This design was run with modified .lib files in place of the original ASAP7 PDK's. Gate delays, capacitances and power were changed (see the excerpt below), so these are not the results of the original ASAP7. The PDK's .lef, .gds and wire RC files are unchanged.

**config.mk**
```make
export PLATFORM = asap7
export DESIGN_NAME = if_id_skid_reg
export DESIGN_NICKNAME = d
export VERILOG_FILES = /design/src/rtl/if_id_skid_reg.sv
export SDC_FILE = /design/constraint.sdc
export NUM_CORES = 1
export LEC_CHECK = 0
export BUFFER_PORTS_ARGS = -buffer_cell BUFx2_ASAP7_75t_R
export CORE_MARGIN = 1.2
export CORE_UTILIZATION = 28
export CORNER = WC
export DETAILED_ROUTE_END_ITERATION = 8
export PLACE_DENSITY = 0.48
export SLEW_MARGIN = 10
export SYNTH_ARGS = -nofsm -noshare
export SYNTH_HDL_FRONTEND = slang
export SYNTH_SLANG_ARGS = --single-unit
export WC_NLDM_LIB_FILES = /design/modified/asap7sc7p5t_AO_RVT_SS_nldm_211120.lib /design/modified/asap7sc7p5t_INVBUF_RVT_SS_nldm_220122.lib /design/modified/asap7sc7p5t_OA_RVT_SS_nldm_211120.lib /design/modified/asap7sc7p5t_SIMPLE_RVT_SS_nldm_211120.lib /design/modified/asap7sc7p5t_SEQ_RVT_SS_nldm_220123.lib
```
**constraint.sdc**
```tcl
# times in ps, capacitances in fF
create_clock -name CLK -period 790 [get_ports CLK]
set_input_delay 39.5 -clock CLK [delete_from_list [all_inputs] [get_ports CLK]]
set_output_delay 39.5 -clock CLK [all_outputs]
set_load 10 [all_outputs]
```
**src/rtl/if_id_skid_reg.sv**
```systemverilog
// Elastic IF/ID stage: valid/ready handshake, 2-entry skid buffer, synchronous flush.
// Define IF_ID_PERF_CNT_EN to build the saturating fetch back-pressure counter on STALL_CNT.
module if_id_skid_reg #(
    parameter int unsigned             ADR_W       = 32,
    parameter int unsigned             INS_W       = 32,
    parameter logic [INS_W-1:0]        NOP_INS     = '0,
    parameter int unsigned             STALL_CNT_W = 16
) (
    input  logic                   CLK,
    input  logic                   RST,
    input  logic                   FLUSH,
    input  logic                   IN_VALID,
    output logic                   IN_READY,
    input  logic [ADR_W-1:0]       NEXT_INS_ADR_IN,
    input  logic [INS_W-1:0]       CUR_INS_IN,
    output logic                   OUT_VALID,
    input  logic                   OUT_READY,
    output logic [ADR_W-1:0]       NEXT_INS_ADR_OUT,
    output logic [INS_W-1:0]       CUR_INS_OUT,
    output logic [STALL_CNT_W-1:0] STALL_CNT
);

    typedef enum logic [1:0] {
        EMPTY = 2'd0,
        HALF  = 2'd1,
        FULL  = 2'd2
    } state_t;

    state_t           state;
    state_t           state_n;
    logic [ADR_W-1:0] skid_adr;
    logic [INS_W-1:0] skid_ins;
    logic             in_fire;
    logic             out_fire;
    logic             load_main_in;
    logic             load_main_skid;
    logic             load_skid;

    always_ff @(posedge CLK) begin
        if (RST || FLUSH) begin
            state <= EMPTY;
        end else begin
            state <= state_n;
        end
    end

    // Valid/ready decode from the state register only, so no input reaches these outputs combinationally.
    always_comb begin
        state_n        = state;
        load_main_in   = 1'b0;
        load_main_skid = 1'b0;
        load_skid      = 1'b0;
        OUT_VALID      = (state != EMPTY);
        IN_READY       = (state != FULL);
        in_fire        = IN_VALID & IN_READY;
        out_fire       = OUT_VALID & OUT_READY;
        case (state)
            EMPTY: begin
                if (in_fire) begin
                    state_n      = HALF;
                    load_main_in = 1'b1;
                end
            end
            HALF: begin
                if (in_fire && out_fire) begin
                    load_main_in = 1'b1;
                end else if (in_fire) begin
                    state_n   = FULL;
                    load_skid = 1'b1;
                end else if (out_fire) begin
                    state_n = EMPTY;
                end
            end
            FULL: begin
                if (out_fire) begin
                    state_n        = HALF;
                    load_main_skid = 1'b1;
                end
            end
            default: state_n = EMPTY;
        endcase
    end

    always_ff @(posedge CLK) begin
        if (RST || FLUSH) begin
            NEXT_INS_ADR_OUT <= '0;
            CUR_INS_OUT      <= NOP_INS;
        end else if (load_main_in) begin
            NEXT_INS_ADR_OUT <= NEXT_INS_ADR_IN;
            CUR_INS_OUT      <= CUR_INS_IN;
        end else if (load_main_skid) begin
            NEXT_INS_ADR_OUT <= skid_adr;
            CUR_INS_OUT      <= skid_ins;
        end
    end

    always_ff @(posedge CLK) begin
        if (RST) begin
            skid_adr <= '0;
            skid_ins <= NOP_INS;
        end else if (load_skid && !FLUSH) begin
            skid_adr <= NEXT_INS_ADR_IN;
            skid_ins <= CUR_INS_IN;
        end
    end

`ifdef IF_ID_PERF_CNT_EN
    // Saturates instead of wrapping; FLUSH deliberately leaves the count alone.
    always_ff @(posedge CLK) begin
        if (RST) begin
            STALL_CNT <= '0;
        end else if (IN_VALID && !IN_READY && !FLUSH && (STALL_CNT != '1)) begin
            STALL_CNT <= STALL_CNT + 1'b1;
        end
    end
`else
    assign STALL_CNT = '0;
`endif

endmodule
```
**asap7_excerpts/config.mk**
```make
# Excerpt of asap7/config.mk
# The design's config.mk overrides what is set with ?=.
export DONT_USE_CELLS          = *x1p*_ASAP7* *xp*_ASAP7*
export DONT_USE_CELLS          += SDF* ICG*
export IO_PLACER_H             ?= M4
export IO_PLACER_V             ?= M5
export MIN_ROUTING_LAYER       ?= M2
export MIN_CLK_ROUTING_LAYER   ?= M4
export MAX_ROUTING_LAYER       ?= M7
```
**asap7_excerpts/tech.lef**
```lef
# Excerpt of asap7/lef/asap7_tech_1x_201209.lef
LAYER M2
  TYPE ROUTING ;
  DIRECTION HORIZONTAL ;
  WIDTH 0.018 ;
  PITCH 0.045 0.036 ;
END M2
LAYER M3
  TYPE ROUTING ;
  DIRECTION VERTICAL ;
  PITCH 0.036 ;
  WIDTH 0.018 ;
END M3
LAYER M4
  TYPE ROUTING ;
  DIRECTION HORIZONTAL ;
  PITCH 0.048 ;
  WIDTH 0.024 ;
END M4
LAYER M5
  TYPE ROUTING ;
  DIRECTION VERTICAL ;
  PITCH 0.048 ;
  WIDTH 0.024 ;
END M5
LAYER M6
  TYPE ROUTING ;
  DIRECTION HORIZONTAL ;
  PITCH 0.064 ;
  WIDTH 0.032 ;
END M6
LAYER M7
  TYPE ROUTING ;
  DIRECTION VERTICAL ;
  PITCH 0.064 ;
  WIDTH 0.032 ;
  TYPE ROUTING ;
  DIRECTION VERTICAL ;
END M7
# Excerpt of asap7/lef/asap7sc7p5t_28_R_1x_220121a.lef
SITE asap7sc7p5t
  CLASS CORE ;
  SIZE 0.054 BY 0.270 ;
END asap7sc7p5t
```
**asap7_excerpts/setRC.tcl**
```tcl
# Excerpt of asap7/setRC.tcl
# Resistance in kohm and capacitance in fF, per um of wire. Final timing uses extracted values instead.
set_layer_rc -layer M2 -resistance 4.62311E-02 -capacitance 1.84542E-01
set_layer_rc -layer M3 -resistance 3.63251E-02 -capacitance 1.53955E-01
set_layer_rc -layer M4 -resistance 2.03083E-02 -capacitance 1.89434E-01
set_layer_rc -layer M5 -resistance 1.93005E-02 -capacitance 1.71593E-01
set_layer_rc -layer M6 -resistance 1.18619E-02 -capacitance 1.76146E-01
set_layer_rc -layer M7 -resistance 1.25311E-02 -capacitance 1.47030E-01
set_wire_rc -signal -resistance 3.23151E-02 -capacitance 1.73323E-01
set_wire_rc -clock -resistance 5.13971E-02 -capacitance 1.44549E-01
```
**asap7_excerpts/modified/cells.lib**
```liberty
/* modified .lib (not the original values) */
/* An excerpt, not the whole library; the values are the modified ones that the flow read. It holds,
   for a selection of cell families, the type with the most instances after synthesis of the first
   run. It also covers part of the worst setup path after synthesis of the first run. Delay tables
   are given for some arcs of that path, cut to the rows and columns near its slews and loads. Of an
   arc's conditions, only those that set its delay on the path are kept. The other tables are
   samples, cut to their first index points. All files have the units and conditions of the first.
   Everything else is left out. */
/* /design/modified/asap7sc7p5t_AO_RVT_SS_nldm_211120.lib (modified) */
library (asap7sc7p5t_AO_RVT_SS_nldm_211120) {
  delay_model : table_lookup;
  capacitive_load_unit (1,ff);
  leakage_power_unit : "1pW";
  time_unit : "1ps";
  voltage_unit : "1V";
  nom_voltage : 0.63;
  lu_table_template (delay_template_7x7_x1) {
    variable_1 : input_net_transition;
    variable_2 : total_output_net_capacitance;
  }
  cell (AO21x1_ASAP7_75t_R) {
    area : 0.08748;
    pin (Y) {
      direction : output;
      function : "(A1 * A2) + (B)";
      timing () {
        related_pin : "B";
        timing_sense : positive_unate;
        timing_type : combinational;
        when : "(!A1 * A2)";
        cell_fall (delay_template_7x7_x1) {
          index_1 ("10, 20, 40");
          index_2 ("2.88, 5.76");
          values ( \
            "37.8939, 50.0674", \
            "39.8728, 52.0477", \
            "43.8497, 56.0365" \
          );
        }
      }
    }
    pin (A1) {
      direction : input;
      capacitance : 0.473346;
    }
    pin (A2) {
      direction : input;
      capacitance : 0.485992;
    }
    pin (B) {
      direction : input;
      capacitance : 0.48681;
    }
  }
  cell (AO32x1_ASAP7_75t_R) {
    area : 0.11664;
    leakage_power () {
      value : 1442.39;
    }
    pin (Y) {
      direction : output;
      function : "(A1 * A2 * A3) + (B1 * B2)";
    }
    pin (A1) {
      direction : input;
      capacitance : 0.42962;
    }
    pin (A2) {
      direction : input;
      capacitance : 0.352226;
    }
    pin (A3) {
      direction : input;
      capacitance : 0.396662;
    }
    pin (B1) {
      direction : input;
      capacitance : 0.382161;
    }
    pin (B2) {
      direction : input;
      capacitance : 0.343246;
    }
  }
}
/* /design/modified/asap7sc7p5t_INVBUF_RVT_SS_nldm_220122.lib (modified) */
library (asap7sc7p5t_INVBUF_RVT_SS_nldm_211120) {
  lu_table_template (delay_template_7x7_x1) {
    variable_1 : input_net_transition;
    variable_2 : total_output_net_capacitance;
  }
  power_lut_template (power_template_7x7_x1) {
    variable_1 : input_transition_time;
    variable_2 : total_output_net_capacitance;
  }
  cell (BUFx2_ASAP7_75t_R) {
    area : 0.0729;
    leakage_power () {
      value : 2413.95;
    }
    pin (Y) {
      direction : output;
      function : "A";
      internal_power () {
        related_pin : "A";
        rise_power (power_template_7x7_x1) {
          index_1 ("5, 10, 20");
          index_2 ("1.44, 2.88");
          values ( \
            "0.182122, 0.190417", \
            "0.179605, 0.187622", \
            "0.174065, 0.180859" \
          );
        }
      }
    }
    pin (A) {
      direction : input;
      capacitance : 0.52676;
    }
  }
  cell (BUFx6f_ASAP7_75t_R) {
    area : 0.1458;
    pin (Y) {
      direction : output;
      function : "A";
      timing () {
        related_pin : "A";
        timing_sense : positive_unate;
        timing_type : combinational;
        cell_fall (delay_template_7x7_x1) {
          index_1 ("10, 20, 40");
          index_2 ("2.88, 5.76, 11.52, 23.04");
          values ( \
            "15.7016, 17.7587, 21.2206, 27.4236", \
            "17.8611, 19.9594, 23.4596, 29.6566", \
            "22.1271, 24.2396, 27.7216, 33.8965" \
          );
        }
      }
    }
    pin (A) {
      direction : input;
      capacitance : 1.16401;
    }
  }
  cell (INVx1_ASAP7_75t_R) {
    area : 0.04374;
    leakage_power () {
      value : 954.663;
    }
    pin (Y) {
      direction : output;
      function : "!A";
      timing () {
        related_pin : "A";
        timing_sense : negative_unate;
        timing_type : combinational;
        cell_rise (delay_template_7x7_x1) {
          index_1 ("5, 10");
          index_2 ("0.72, 1.44");
          values ( \
            "7.65074, 11.2599", \
            "9.01323, 12.6473" \
          );
        }
      }
    }
    pin (A) {
      direction : input;
      capacitance : 0.474588;
    }
  }
}
/* /design/modified/asap7sc7p5t_OA_RVT_SS_nldm_211120.lib (modified) */
library (asap7sc7p5t_OA_RVT_SS_nldm_211120) {
  lu_table_template (delay_template_7x7_x1) {
    variable_1 : input_net_transition;
    variable_2 : total_output_net_capacitance;
  }
  cell (OA211x2_ASAP7_75t_R) {
    area : 0.11664;
    leakage_power () {
      value : 2110.04;
    }
    pin (Y) {
      direction : output;
      function : "(A1 * B * C) + (A2 * B * C)";
    }
    pin (A1) {
      direction : input;
      capacitance : 0.398216;
    }
    pin (A2) {
      direction : input;
      capacitance : 0.423635;
    }
    pin (B) {
      direction : input;
      capacitance : 0.321149;
    }
    pin (C) {
      direction : input;
      capacitance : 0.330137;
    }
  }
  cell (OAI22x1_ASAP7_75t_R) {
    area : 0.1458;
    pin (Y) {
      direction : output;
      function : "(!A1 * !A2) + (!B1 * !B2)";
      timing () {
        related_pin : "A2";
        timing_sense : negative_unate;
        timing_type : combinational;
        when : "(!A1 * B1 * !B2)";
        cell_rise (delay_template_7x7_x1) {
          index_1 ("10, 20");
          index_2 ("0.72, 1.44, 2.88");
          values ( \
            "12.4448, 16.1116, 23.1783", \
            "14.6056, 18.2006, 25.3327" \
          );
        }
      }
    }
    pin (A1) {
      direction : input;
      capacitance : 0.868008;
    }
    pin (A2) {
      direction : input;
      capacitance : 0.989815;
    }
    pin (B1) {
      direction : input;
      capacitance : 0.792153;
    }
    pin (B2) {
      direction : input;
      capacitance : 0.913854;
    }
  }
}
/* /design/modified/asap7sc7p5t_SIMPLE_RVT_SS_nldm_211120.lib (modified) */
library (asap7sc7p5t_SIMPLE_RVT_SS_nldm_211120) {
  lu_table_template (delay_template_7x7_x1) {
    variable_1 : input_net_transition;
    variable_2 : total_output_net_capacitance;
  }
  power_lut_template (power_template_7x7_x1) {
    variable_1 : input_transition_time;
    variable_2 : total_output_net_capacitance;
  }
  cell (AND2x2_ASAP7_75t_R) {
    area : 0.08748;
    leakage_power () {
      value : 2461.72;
    }
    pin (Y) {
      direction : output;
      function : "(A * B)";
      timing () {
        related_pin : "A";
        timing_sense : positive_unate;
        timing_type : combinational;
        cell_rise (delay_template_7x7_x1) {
          index_1 ("5, 10");
          index_2 ("1.44, 2.88, 5.76");
          values ( \
            "24.3652, 29.2507, 37.8555", \
            "25.593, 30.4761, 39.0869" \
          );
        }
      }
    }
    pin (A) {
      direction : input;
      capacitance : 0.429596;
    }
    pin (B) {
      direction : input;
      capacitance : 0.470772;
    }
  }
  cell (NAND2x1_ASAP7_75t_R) {
    area : 0.08748;
    leakage_power () {
      value : 785.323;
    }
    pin (Y) {
      direction : output;
      function : "(!A) + (!B)";
      timing () {
        related_pin : "A";
        timing_sense : negative_unate;
        timing_type : combinational;
        cell_rise (delay_template_7x7_x1) {
          index_1 ("5, 10");
          index_2 ("0.72, 1.44, 2.88");
          values ( \
            "10.1145, 13.3216, 19.6008", \
            "11.2254, 14.4601, 20.7654" \
          );
        }
      }
      internal_power () {
        related_pin : "B";
        rise_power (power_template_7x7_x1) {
          index_1 ("5, 10");
          index_2 ("0.72, 1.44, 2.88");
          values ( \
            "0.157931, 0.162871, 0.166464", \
            "0.151445, 0.15763, 0.161914" \
          );
        }
      }
    }
    pin (A) {
      direction : input;
      capacitance : 0.749168;
    }
    pin (B) {
      direction : input;
      capacitance : 0.7488;
    }
  }
  cell (NOR2x1_ASAP7_75t_R) {
    area : 0.08748;
    leakage_power () {
      value : 1393.11;
    }
    pin (Y) {
      direction : output;
      function : "(!A * !B)";
      timing () {
        related_pin : "A";
        timing_sense : negative_unate;
        timing_type : combinational;
        cell_rise (delay_template_7x7_x1) {
          index_1 ("5, 10");
          index_2 ("0.72, 1.44");
          values ( \
            "10.0402, 13.3883", \
            "11.2153, 14.5882" \
          );
        }
      }
    }
    pin (A) {
      direction : input;
      capacitance : 0.855587;
    }
    pin (B) {
      direction : input;
      capacitance : 0.869645;
    }
  }
  cell (OR3x1_ASAP7_75t_R) {
    area : 0.08748;
    pin (Y) {
      direction : output;
      function : "(A) + (B) + (C)";
      timing () {
        related_pin : "C";
        timing_sense : positive_unate;
        timing_type : combinational;
        cell_fall (delay_template_7x7_x1) {
          index_1 ("20, 40, 80");
          index_2 ("0.72, 1.44");
          values ( \
            "43.9753, 49.2203", \
            "47.4634, 52.7021", \
            "53.0685, 58.5121" \
          );
        }
      }
    }
    pin (A) {
      direction : input;
      capacitance : 0.576638;
    }
    pin (B) {
      direction : input;
      capacitance : 0.536448;
    }
    pin (C) {
      direction : input;
      capacitance : 0.536995;
    }
  }
  cell (OR4x1_ASAP7_75t_R) {
    area : 0.10206;
    leakage_power () {
      value : 867.678;
    }
    pin (Y) {
      direction : output;
      function : "(A) + (B) + (C) + (D)";
    }
    pin (A) {
      direction : input;
      capacitance : 0.581687;
    }
    pin (B) {
      direction : input;
      capacitance : 0.535374;
    }
    pin (C) {
      direction : input;
      capacitance : 0.531146;
    }
    pin (D) {
      direction : input;
      capacitance : 0.551193;
    }
  }
  cell (TIELOx1_ASAP7_75t_R) {
    area : 0.04374;
    leakage_power () {
      value : 1.55519;
    }
    pin (L) {
      direction : output;
      function : "0";
    }
  }
}
/* /design/modified/asap7sc7p5t_SEQ_RVT_SS_nldm_220123.lib (modified) */
library (asap7sc7p5t_SEQ_RVT_SS_nldm_220123) {
  lu_table_template (delay_template_7x7) {
    variable_1 : input_net_transition;
    variable_2 : total_output_net_capacitance;
  }
  power_lut_template (passive_power_template_7x1) {
    variable_1 : input_transition_time;
  }
  cell (DFFHQNx1_ASAP7_75t_R) {
    area : 0.2916;
    leakage_power () {
      value : 2707.49;
    }
    pin (QN) {
      direction : output;
      function : "IQN";
      timing () {
        related_pin : "CLK";
        timing_sense : non_unate;
        timing_type : rising_edge;
        cell_fall (delay_template_7x7) {
          index_1 ("5, 10");
          index_2 ("1.44, 2.88, 5.76, 11.52");
          values ( \
            "64.8913, 75.8767, 91.87, 118.077", \
            "66.4105, 77.4069, 93.4046, 119.608" \
          );
        }
      }
    }
    pin (CLK) {
      direction : input;
      capacitance : 0.388575;
      internal_power () {
        when : "(!D * !QN)";
        fall_power (passive_power_template_7x1) {
          index_1 ("5, 10");
          values ( \
            "0.487406, 0.485135" \
          );
        }
      }
    }
    pin (D) {
      direction : input;
      capacitance : 0.456512;
    }
    ff (IQN,IQNN) {
      clocked_on : "CLK";
      next_state : "!D";
    }
  }
}
```
The following results are with the modified .lib, not the original.
# The excerpt's cells in the synthesized netlist of the first run
[synth_cell_usage]
columns = ["cell", "count", "area_um2"]
rows = [
  ["DFFHQNx1", 130, 37.908],
  ["NAND2x1", 129, 11.285],
  ["BUFx2", 120, 8.748],
  ["INVx1", 70, 3.062],
  ["OA211x2", 66, 7.698],
  ["OAI22x1", 62, 9.040],
  ["NOR2x1", 4, 0.350],
  ["BUFx6f", 3, 0.437],
  ["AND2x2", 3, 0.262],
  ["AO32x1", 2, 0.233],
  ["AO21x1", 2, 0.175],
  ["OR4x1", 1, 0.102],
  ["OR3x1", 1, 0.087],
  ["TIELOx1", 1, 0.044],
  ["types not in the excerpt (5)", 73, 8.515],
  ["total", 667, 87.947],
]

# Worst setup path after synthesis of the first run, arc by arc
# Ideal clock, no wire load.
[synth_path_start]
path_kind = "register -> register"
launch_clk_at_ps = 0.0
[synth_arcs]
columns = ["cell", "arc", "edge_in_out", "input_transition_ps", "output_load_fF", "cell_delay_ps", "out_arrival_ps"]
rows = [
  ["DFFHQNx1", "CLK -> QN", "rise -> fall", 0.0, 3.46, 77.6, 77.6],
  ["OA211x2", "C -> Y", "fall -> fall", 50.7, 1.16, 52.2, 129.7],
  ["BUFx6f", "A -> Y", "fall -> fall", 17.2, 5.23, 18.9, 148.7],
  ["AO21x1", "B -> Y", "fall -> fall", 10.0, 3.02, 38.5, 187.2],
  ["OR3x1", "C -> Y", "fall -> fall", 31.1, 1.16, 49.1, 236.3],
  ["BUFx6f", "A -> Y", "fall -> fall", 22.2, 15.55, 26.1, 262.4],
  ["BUFx12f", "A -> Y", "fall -> fall", 20.5, 9.88, 19.7, 282.1],
  ["OAI22x1", "A2 -> Y", "fall -> rise", 10.2, 0.46, 11.2, 293.2],
]
[synth_capture]
arrival_ps = 293.2
t_required_ps = 764.8
path_slack_ps = 471.6

The following results are with the modified .lib, not the original.
==> summary.md, run 1 <==
| Metric | Value |
|---|---|
| Status | `finished, final reports clean` |
| #FFs+latches synth | `130` |
| Wire length per cell | `1.95 um` |
| Crit. Startpoint | `state[0]` |
| Via Count | `between 5000 and 6000` |
| Fin. Hold Viols | `0` |
| Reg2Reg Setup Slack | `~350 ps` |
| Worst setup path class | `register to register` |
| Rows | `65` |
| Worst reg-to-reg path cell count | `5` |
| Vias/cell | `6.21` |
| Drt initial violations | `86` |
| Switching share of power | `0.197` |
| Die Ht | `a little over 20 um` |
| First-pass GRT wire length | `roughly 2.8 mm` |
| Antenna Cells | `0` |
| Routed Wire Length | `~1.8 mm` |
| Hold Crit Class | `input port to register` |
| Critical path arrival | `491 ps` |
| TritonCTS clock tree | `built` |
| Final setup viols | `0` |
| Comb power frac | `0.119` |
| Crit. path cell count | `5` |
| Internal | `roughly 0.36 mW` |
| Crit-path cells | `OA211x2 -> AO21x1 -> OR3x1 -> BUFx2 -> OAI22x1` |
| Pin count of the biggest net entering global routing | `~130` |
| Synth area leader | `DFFHQNx1` |
| Flop pwr share | `0.393` |
| Post-Syn Instances | `between 600 and 700` |
| Leak Pwr | `1350 nW` |
| Tot GR Track Use | `0.0538` |
| Synth top area cells | `DFFHQNx1 (43%), NAND2x1 (13%), OAI22x1 (10%), BUFx2 (9.9%), OA211x2 (8.8%)` |
| Net Sw Power | `0.0879 mW` |
| Sequential-to-total area share from yosys stat | `0.431` |
| Finished Core Util | `0.331` |
| Vias in the first global route | `roughly 5400` |
| Post-layout min period | `about 440 ps` |
| Final setup TNS | `0 ps` |
| Worst path bufs/invs | `1` |
| CTS root buffer | `BUFx4` |
| Final-stage net count | `846` |
| Num CTS Buffers | `17` |
| Max Transition Viols Final | `0` |
| End of the worst register-to-register path | `NEXT_INS_ADR_OUT[0]` |
| Clk_skew | `5.10 ps` |
| Slew margin rel. | `0.267` |
| Async SR Flop Fraction | `0` |
| Crit start category | `register` |
| Worst slack, placed | `approximately 340 ps` |
| Final cell count without fillers | `just over 900` |
| Avg Inst Size Synth | `roughly 0.13 um^2` |
| Initial Util | `0.284` |
| Area grow syn2layout | `16.8%` |
| IO buf count | `~130` |
| Critical path endpoint | `NEXT_INS_ADR_OUT[0]` |
| Top-area cell type share of the netlist area | `0.431` |
| Clock latency on the worst-skew pair | `approximately 72 ps` |
| Critical path fanouts, max | `28` |
| Most frequent cell after synthesis | `DFFHQNx1` |
| H-Tree Depth | `4` |
| Tcrit/Tclk final | `0.560` |
| Boundary Pins | `roughly 150` |
| Worst vdd ir | `1210 uV` |
| GRT overflow | `0` |
| Mapped cell area | `87.9 um^2` |
| WP data required | `838 ps` |
| CP max stage delay | `roughly 110 ps` |
| Slowest-stage cell, CP | `OR3x1` |
| Yosys warnings | `1` |
| Die area | `405 um^2` |
| Peak Freq | `roughly 2300 MHz` |
| Least-Margin Pin Slew | `between 200 and 250 ps` |
| Crit end category | `register` |
| Die W | `around 20 um` |
| Post-route DRC | `0` |
| Share of layout cells above drive strength 1 | `0.466` |
| Post-DRT Antenna Nets | `0` |
| Clock group share of total power | `0.488` |
| Dominant synthesized flop cell | `DFFHQNx1` |
| Clock-pin slew on the worst setup and hold paths | `between 10 and 15 ps` |
| Core Region | `around 310 um^2` |
| Setup ws final | `roughly 350 ps` |
| Yosys cell types | `19` |
| P per Cell Area | `4340 mW/mm^2` |
| Worst-case clock buffer depth | `2` |
| RSZ-0062 raised after global routing | `no` |
| Final RePlAce weighted congestion | `about 0.53` |
| Top post-synthesis cells by count | `DFFHQNx1 (130), NAND2x1 (129), BUFx2 (120), INVx1 (70), OA211x2 (66)` |
| DR pass1 iterations | `3` |
| Reg2Reg Launch Point | `state[0]` |
| Clk sinks | `130` |
| Largest delay share family, worst path | `compound AO/OA/AOI/OAI gates` |
| Placed cells | `a little over 800` |
| Max cap viols | `0` |
| Detailed placer's ending HPWL | `between 1 and 1.5 mm` |
==> metal layers <==
metal  up-vias  routed length, um  GRT usage
M7           -                  0          0
M6           0                  0          0
M5           0                 88     0.0213
M4          87                124     0.0230
M3         254                765     0.0934
M2        3023                817      0.128
M1        2351                  -          -
==> layout make-up <==
type | count | area [um^2]
fillers | 1464 | 207
flip-flops and latches | 130 | 37.9
multi-input cells | 337 | 36.2
repair buffers | 205 | 15.0
clock buffers | 26 | 5.70
well taps | 130 | 3.79
inverters | 70 | 3.08
tie cells | 16 | 0.700
clock inverters | 6 | 0.365
==> kinds of logic (layout without fill, tap and decap cells) <==
logic type | after synthesis | after routing | synth area share
buffers and inverters | 199 | 307 | 0.157
AO/OA/AOI/OAI | 198 | 198 | 0.272
AND/OR/NAND/NOR | 139 | 139 | 0.139
flip-flops | 130 | 130 | 0.431
other | 1 | 16 | 0.000497
==> tightest hold or removal path, cell delays in order <==
cell and delay [ps]:
BUFx2 15, NOR2x1 18, OA21x2 21
==> state kept, by name, summed over array words and instances (netlist names) <==
register,count
skid_adr,32
state,2
NEXT_INS_ADR_OUT,32
skid_ins,32
CUR_INS_OUT,32
==> power by group through the flow <==
stage / Combinational (mW) / Sequential, mW / Clock (mW)
after CTS: 0.0532 / 0.175 / 0.221
after global placement: 0.0482 / 0.179 / 0
final: 0.0532 / 0.175 / 0.218
after floorplan: 0.0430 / 0.178 / 0
after detailed placement: 0.0482 / 0.179 / 0
after global routing: 0.0557 / 0.175 / 0.227
==> placed cells by master, fill, tap and decap left out <==
cell      Yosys  layout
OR4x1         1       1
OA211x2      66      66
DFFHQNx1    130     130
INVx3         0       2
BUFx4         0       1
INVx1        70      72
OAI21x1       1       1
NOR2x1        4       4
BUFx3         0       1
BUFx10        0      16
INVx4         0       1
BUFx2       120     203
BUFx24        0       2
BUFx8         0       3
BUFx12        0       4
AO32x1        2       2
AND2x2        3       3
OR3x1         1       1
NAND2x1     129     129
NOR3x1        1       1
TIELOx1       1      16
BUFx5         0       1
INVx2         0       1
OAI22x1      62      62
AO22x1        1       1
OA21x2       64      64
AO21x1        2       2
==> repair_timing <==
| item | in CTS | in global routing |
|---|---|---|
| hold endpoints to repair | 83 | 6 |
| setup buffers | 0 | 0 |
| gates resized for setup | 0 | 0 |
| hold buffers | 58 | 6 |
| setup endpoints to repair | 0 | 0 |
==> through the flow <==
step	instance area [um^2]	power, mW	hold slack (ps)
2_1_floorplan	88.6	0.221	55.4
6_report	103	0.446	7.67
4_1_cts	102	0.450	0.186
5_1_grt	103	0.457	2.35
3_3_place_gp	92.0	0.227	58.9
3_5_place_dp	92.0	0.227	59.0
==> worst min path at each step <==
stage / from / endpoint / slack, ps / cells past startpoint
final: FLUSH / NEXT_INS_ADR_OUT[6] / 8 / 3
after global routing: RST / NEXT_INS_ADR_OUT[6] / 2 / 3
after CTS: NEXT_INS_ADR_IN[0] / skid_adr[0] / 0.2 / 2
after detailed placement: NEXT_INS_ADR_OUT[21] / NEXT_INS_ADR_OUT[21] / 59 / 1
after global placement: CUR_INS_OUT[19] / CUR_INS_OUT[19] / 59 / 1
after floorplan: RST / NEXT_INS_ADR_OUT[4] / 55 / 2
Note: power is estimated with default switching activity, not from simulation.
==> run 2: changes to the inputs <==
- clock period: 790 -> 420 ps (I/O delays scaled with it)
The following results are with the modified .lib, not the original.
==> summary.md, run 2 (synthesis gave the netlist of run 1 again) <==
| Metric | Value |
|---|---|
| Routed Wire Length | `around 1.8 mm` |
| Worst path bufs/invs | `1` |
| CTS root buffer | `BUFx4` |
| First-pass GRT wire length | `between 2 and 3 mm` |
| RSZ-0062 raised after global routing | `no` |
| H-Tree Depth | `4` |
| Slowest-stage cell, CP | `DFFHQNx1` |
| Detailed placer's ending HPWL | `1.14 mm` |
| Final-stage net count | `around 920` |
| Most frequent cells in the layout | `BUFx2 (269), DFFHQNx1 (130), NAND2x1 (129), INVx1 (73), OA211x2 (66)` |
| WP data required | `469 ps` |
| DR pass1 iterations | `2` |
| Crit start category | `register` |
| Final RePlAce weighted congestion | `0.533` |
| Post-DRT Antenna Nets | `0` |
| Crit-path cells | `OA211x2 -> BUFx5 -> OA21x2 -> OAI22x1` |
| IO buf count | `approximately 130` |
| Most common cell after layout, fill and taps aside | `BUFx2` |
| Hold Crit Class | `input port to register` |
| TritonCTS clock tree | `built` |
| Post-CTS Repair Setup Buffers | `0` |
| P per Cell Area | `about 7300 mW/mm^2` |
| Fin. Hold Viols | `0` |
| Tot GR Track Use | `0.0558` |
| Finished Core Util | `0.345` |
| Clock latency on the worst-skew pair | `a little over 70 ps` |
| Critical path fanouts, max | `approximately 130` |
| Final setup TNS | `0 ps` |
| Worst vdd ir | `~2300 uV` |
| Post-route DRC | `0` |
| Rows | `65` |
| Wl on M2 | `around 800 um` |
| M3 routed WL | `between 800 and 900 um` |
| Crit end category | `register` |
| Initial Util | `0.284` |
| Peak Freq | `2780 MHz` |
| CTS Hold Buffers Added | `approximately 130` |
| Die Ht | `20.1 um` |
| Vias in the first global route | `between 5000 and 6000` |
| Worst setup path class | `register to register` |
| Largest delay share family, worst path | `compound AO/OA/AOI/OAI gates` |
| Core Region | `310 um^2` |
| Num CTS Buffers | `17` |
| DR WL M4 | `around 130 um` |
| Boundary Pins | `between 150 and 200` |
| Clock-pin slew on the worst setup and hold paths | `approximately 13 ps` |
| Max cap viols | `0` |
| Slew margin rel. | `0.124` |
| Least-Margin Pin Slew | `around 280 ps` |
| CTS resizes | `0` |
| Status | `finished, final reports clean` |
| Antenna Cells | `0` |
| Tcrit/Tclk final | `0.856` |
| CP max stage delay | `a little over 90 ps` |
| Via Count | `6039` |
| Drt initial violations | `between 100 and 150` |
| Critical path arrival | `about 410 ps` |
| Clk_skew | `4.86 ps` |
| Max Transition Viols Final | `0` |
| Area grow syn2layout | `21.7%` |
| Die W | `slightly above 20 um` |
| GRT overflow | `0` |
| Clk sinks | `between 100 and 150` |
| Wire length per cell | `between 1.5 and 2 um` |
| Die area | `405 um^2` |
| Worst-case clock buffer depth | `2` |
| Share of layout cells above drive strength 1 | `0.509` |
| Final setup viols | `0` |
| Post-layout min period | `around 360 ps` |
| Leak Pwr | `about 1400 nW` |
| Vias/cell | `6.09` |
| Pin count of the biggest net entering global routing | `127` |
==> run 2: cell count changes in the layout (fill, tap and decap cells not counted), sizes merged <==
cell / before / now
INV: 76 / 80
BUF: 231 / 298
==> run 2: cell type report <==
cell class                      instances  area [um^2]
Sequential cell                       130         37.9
Tie cell                               16        0.700
Multi-Input combinational cell        337         36.2
Fill cell                            1507          203
Clock inverter                         10        0.700
Timing Repair Buffer                  276         20.3
Clock buffer                           22         4.36
Inverter                               70         3.08
Tap cell                              130         3.79
==> run 2: final timing paths <==
path	startpoint	endpoint	slack, ps	cells after the start
worst max-delay path	state[0]	CUR_INS_OUT[5]	60	4
worst min register to register	NEXT_INS_ADR_OUT[17]	NEXT_INS_ADR_OUT[17]	59	1
worst min-delay path	NEXT_INS_ADR_IN[21]	skid_adr[21]	13	4
worst max register to register	state[0]	CUR_INS_OUT[5]	60	4
==> run 2: where the power goes <==
group	leakage, nW	switching [mW]	total, mW	internal (mW)
combinational	997	0.0542	0.110	0.0552
sequential	284	0.00354	0.329	0.325
clock	128	0.110	0.338	0.229
==> run 2: per-stage QoR <==
stage	total power, mW	area, um^2	std cells	hold slack [ps]	setup slack, ps
floorplan	0.415	88.6	682	36.9	102
global placement	0.426	92.2	825	58.2	78.4
detailed placement	0.426	92.2	825	58.1	72.9
CTS	0.785	107	991	8.42	74.8
global route	0.800	107	991	6.72	60.9
finish	0.778	107	991	13.3	60.4
==> run 2: layer usage <==
metal | share of wire | global-route usage | up-vias
M4 | 0.073 | 0.0242 | 91
M5 | 0.043 | 0.0186 | 0
M7 | 0 | 0 | -
M3 | 0.45 | 0.104 | 268
M6 | 0 | 0 | 0
M2 | 0.44 | 0.127 | 3187
M1 | - | - | 2493
==> run 2: worst reg2reg max path, stage by stage, from the launching register on <==
cell and delay [ps]:
DFFHQNx1 93, OA211x2 47, BUFx5 55, OA21x2 128, OAI22x1 15
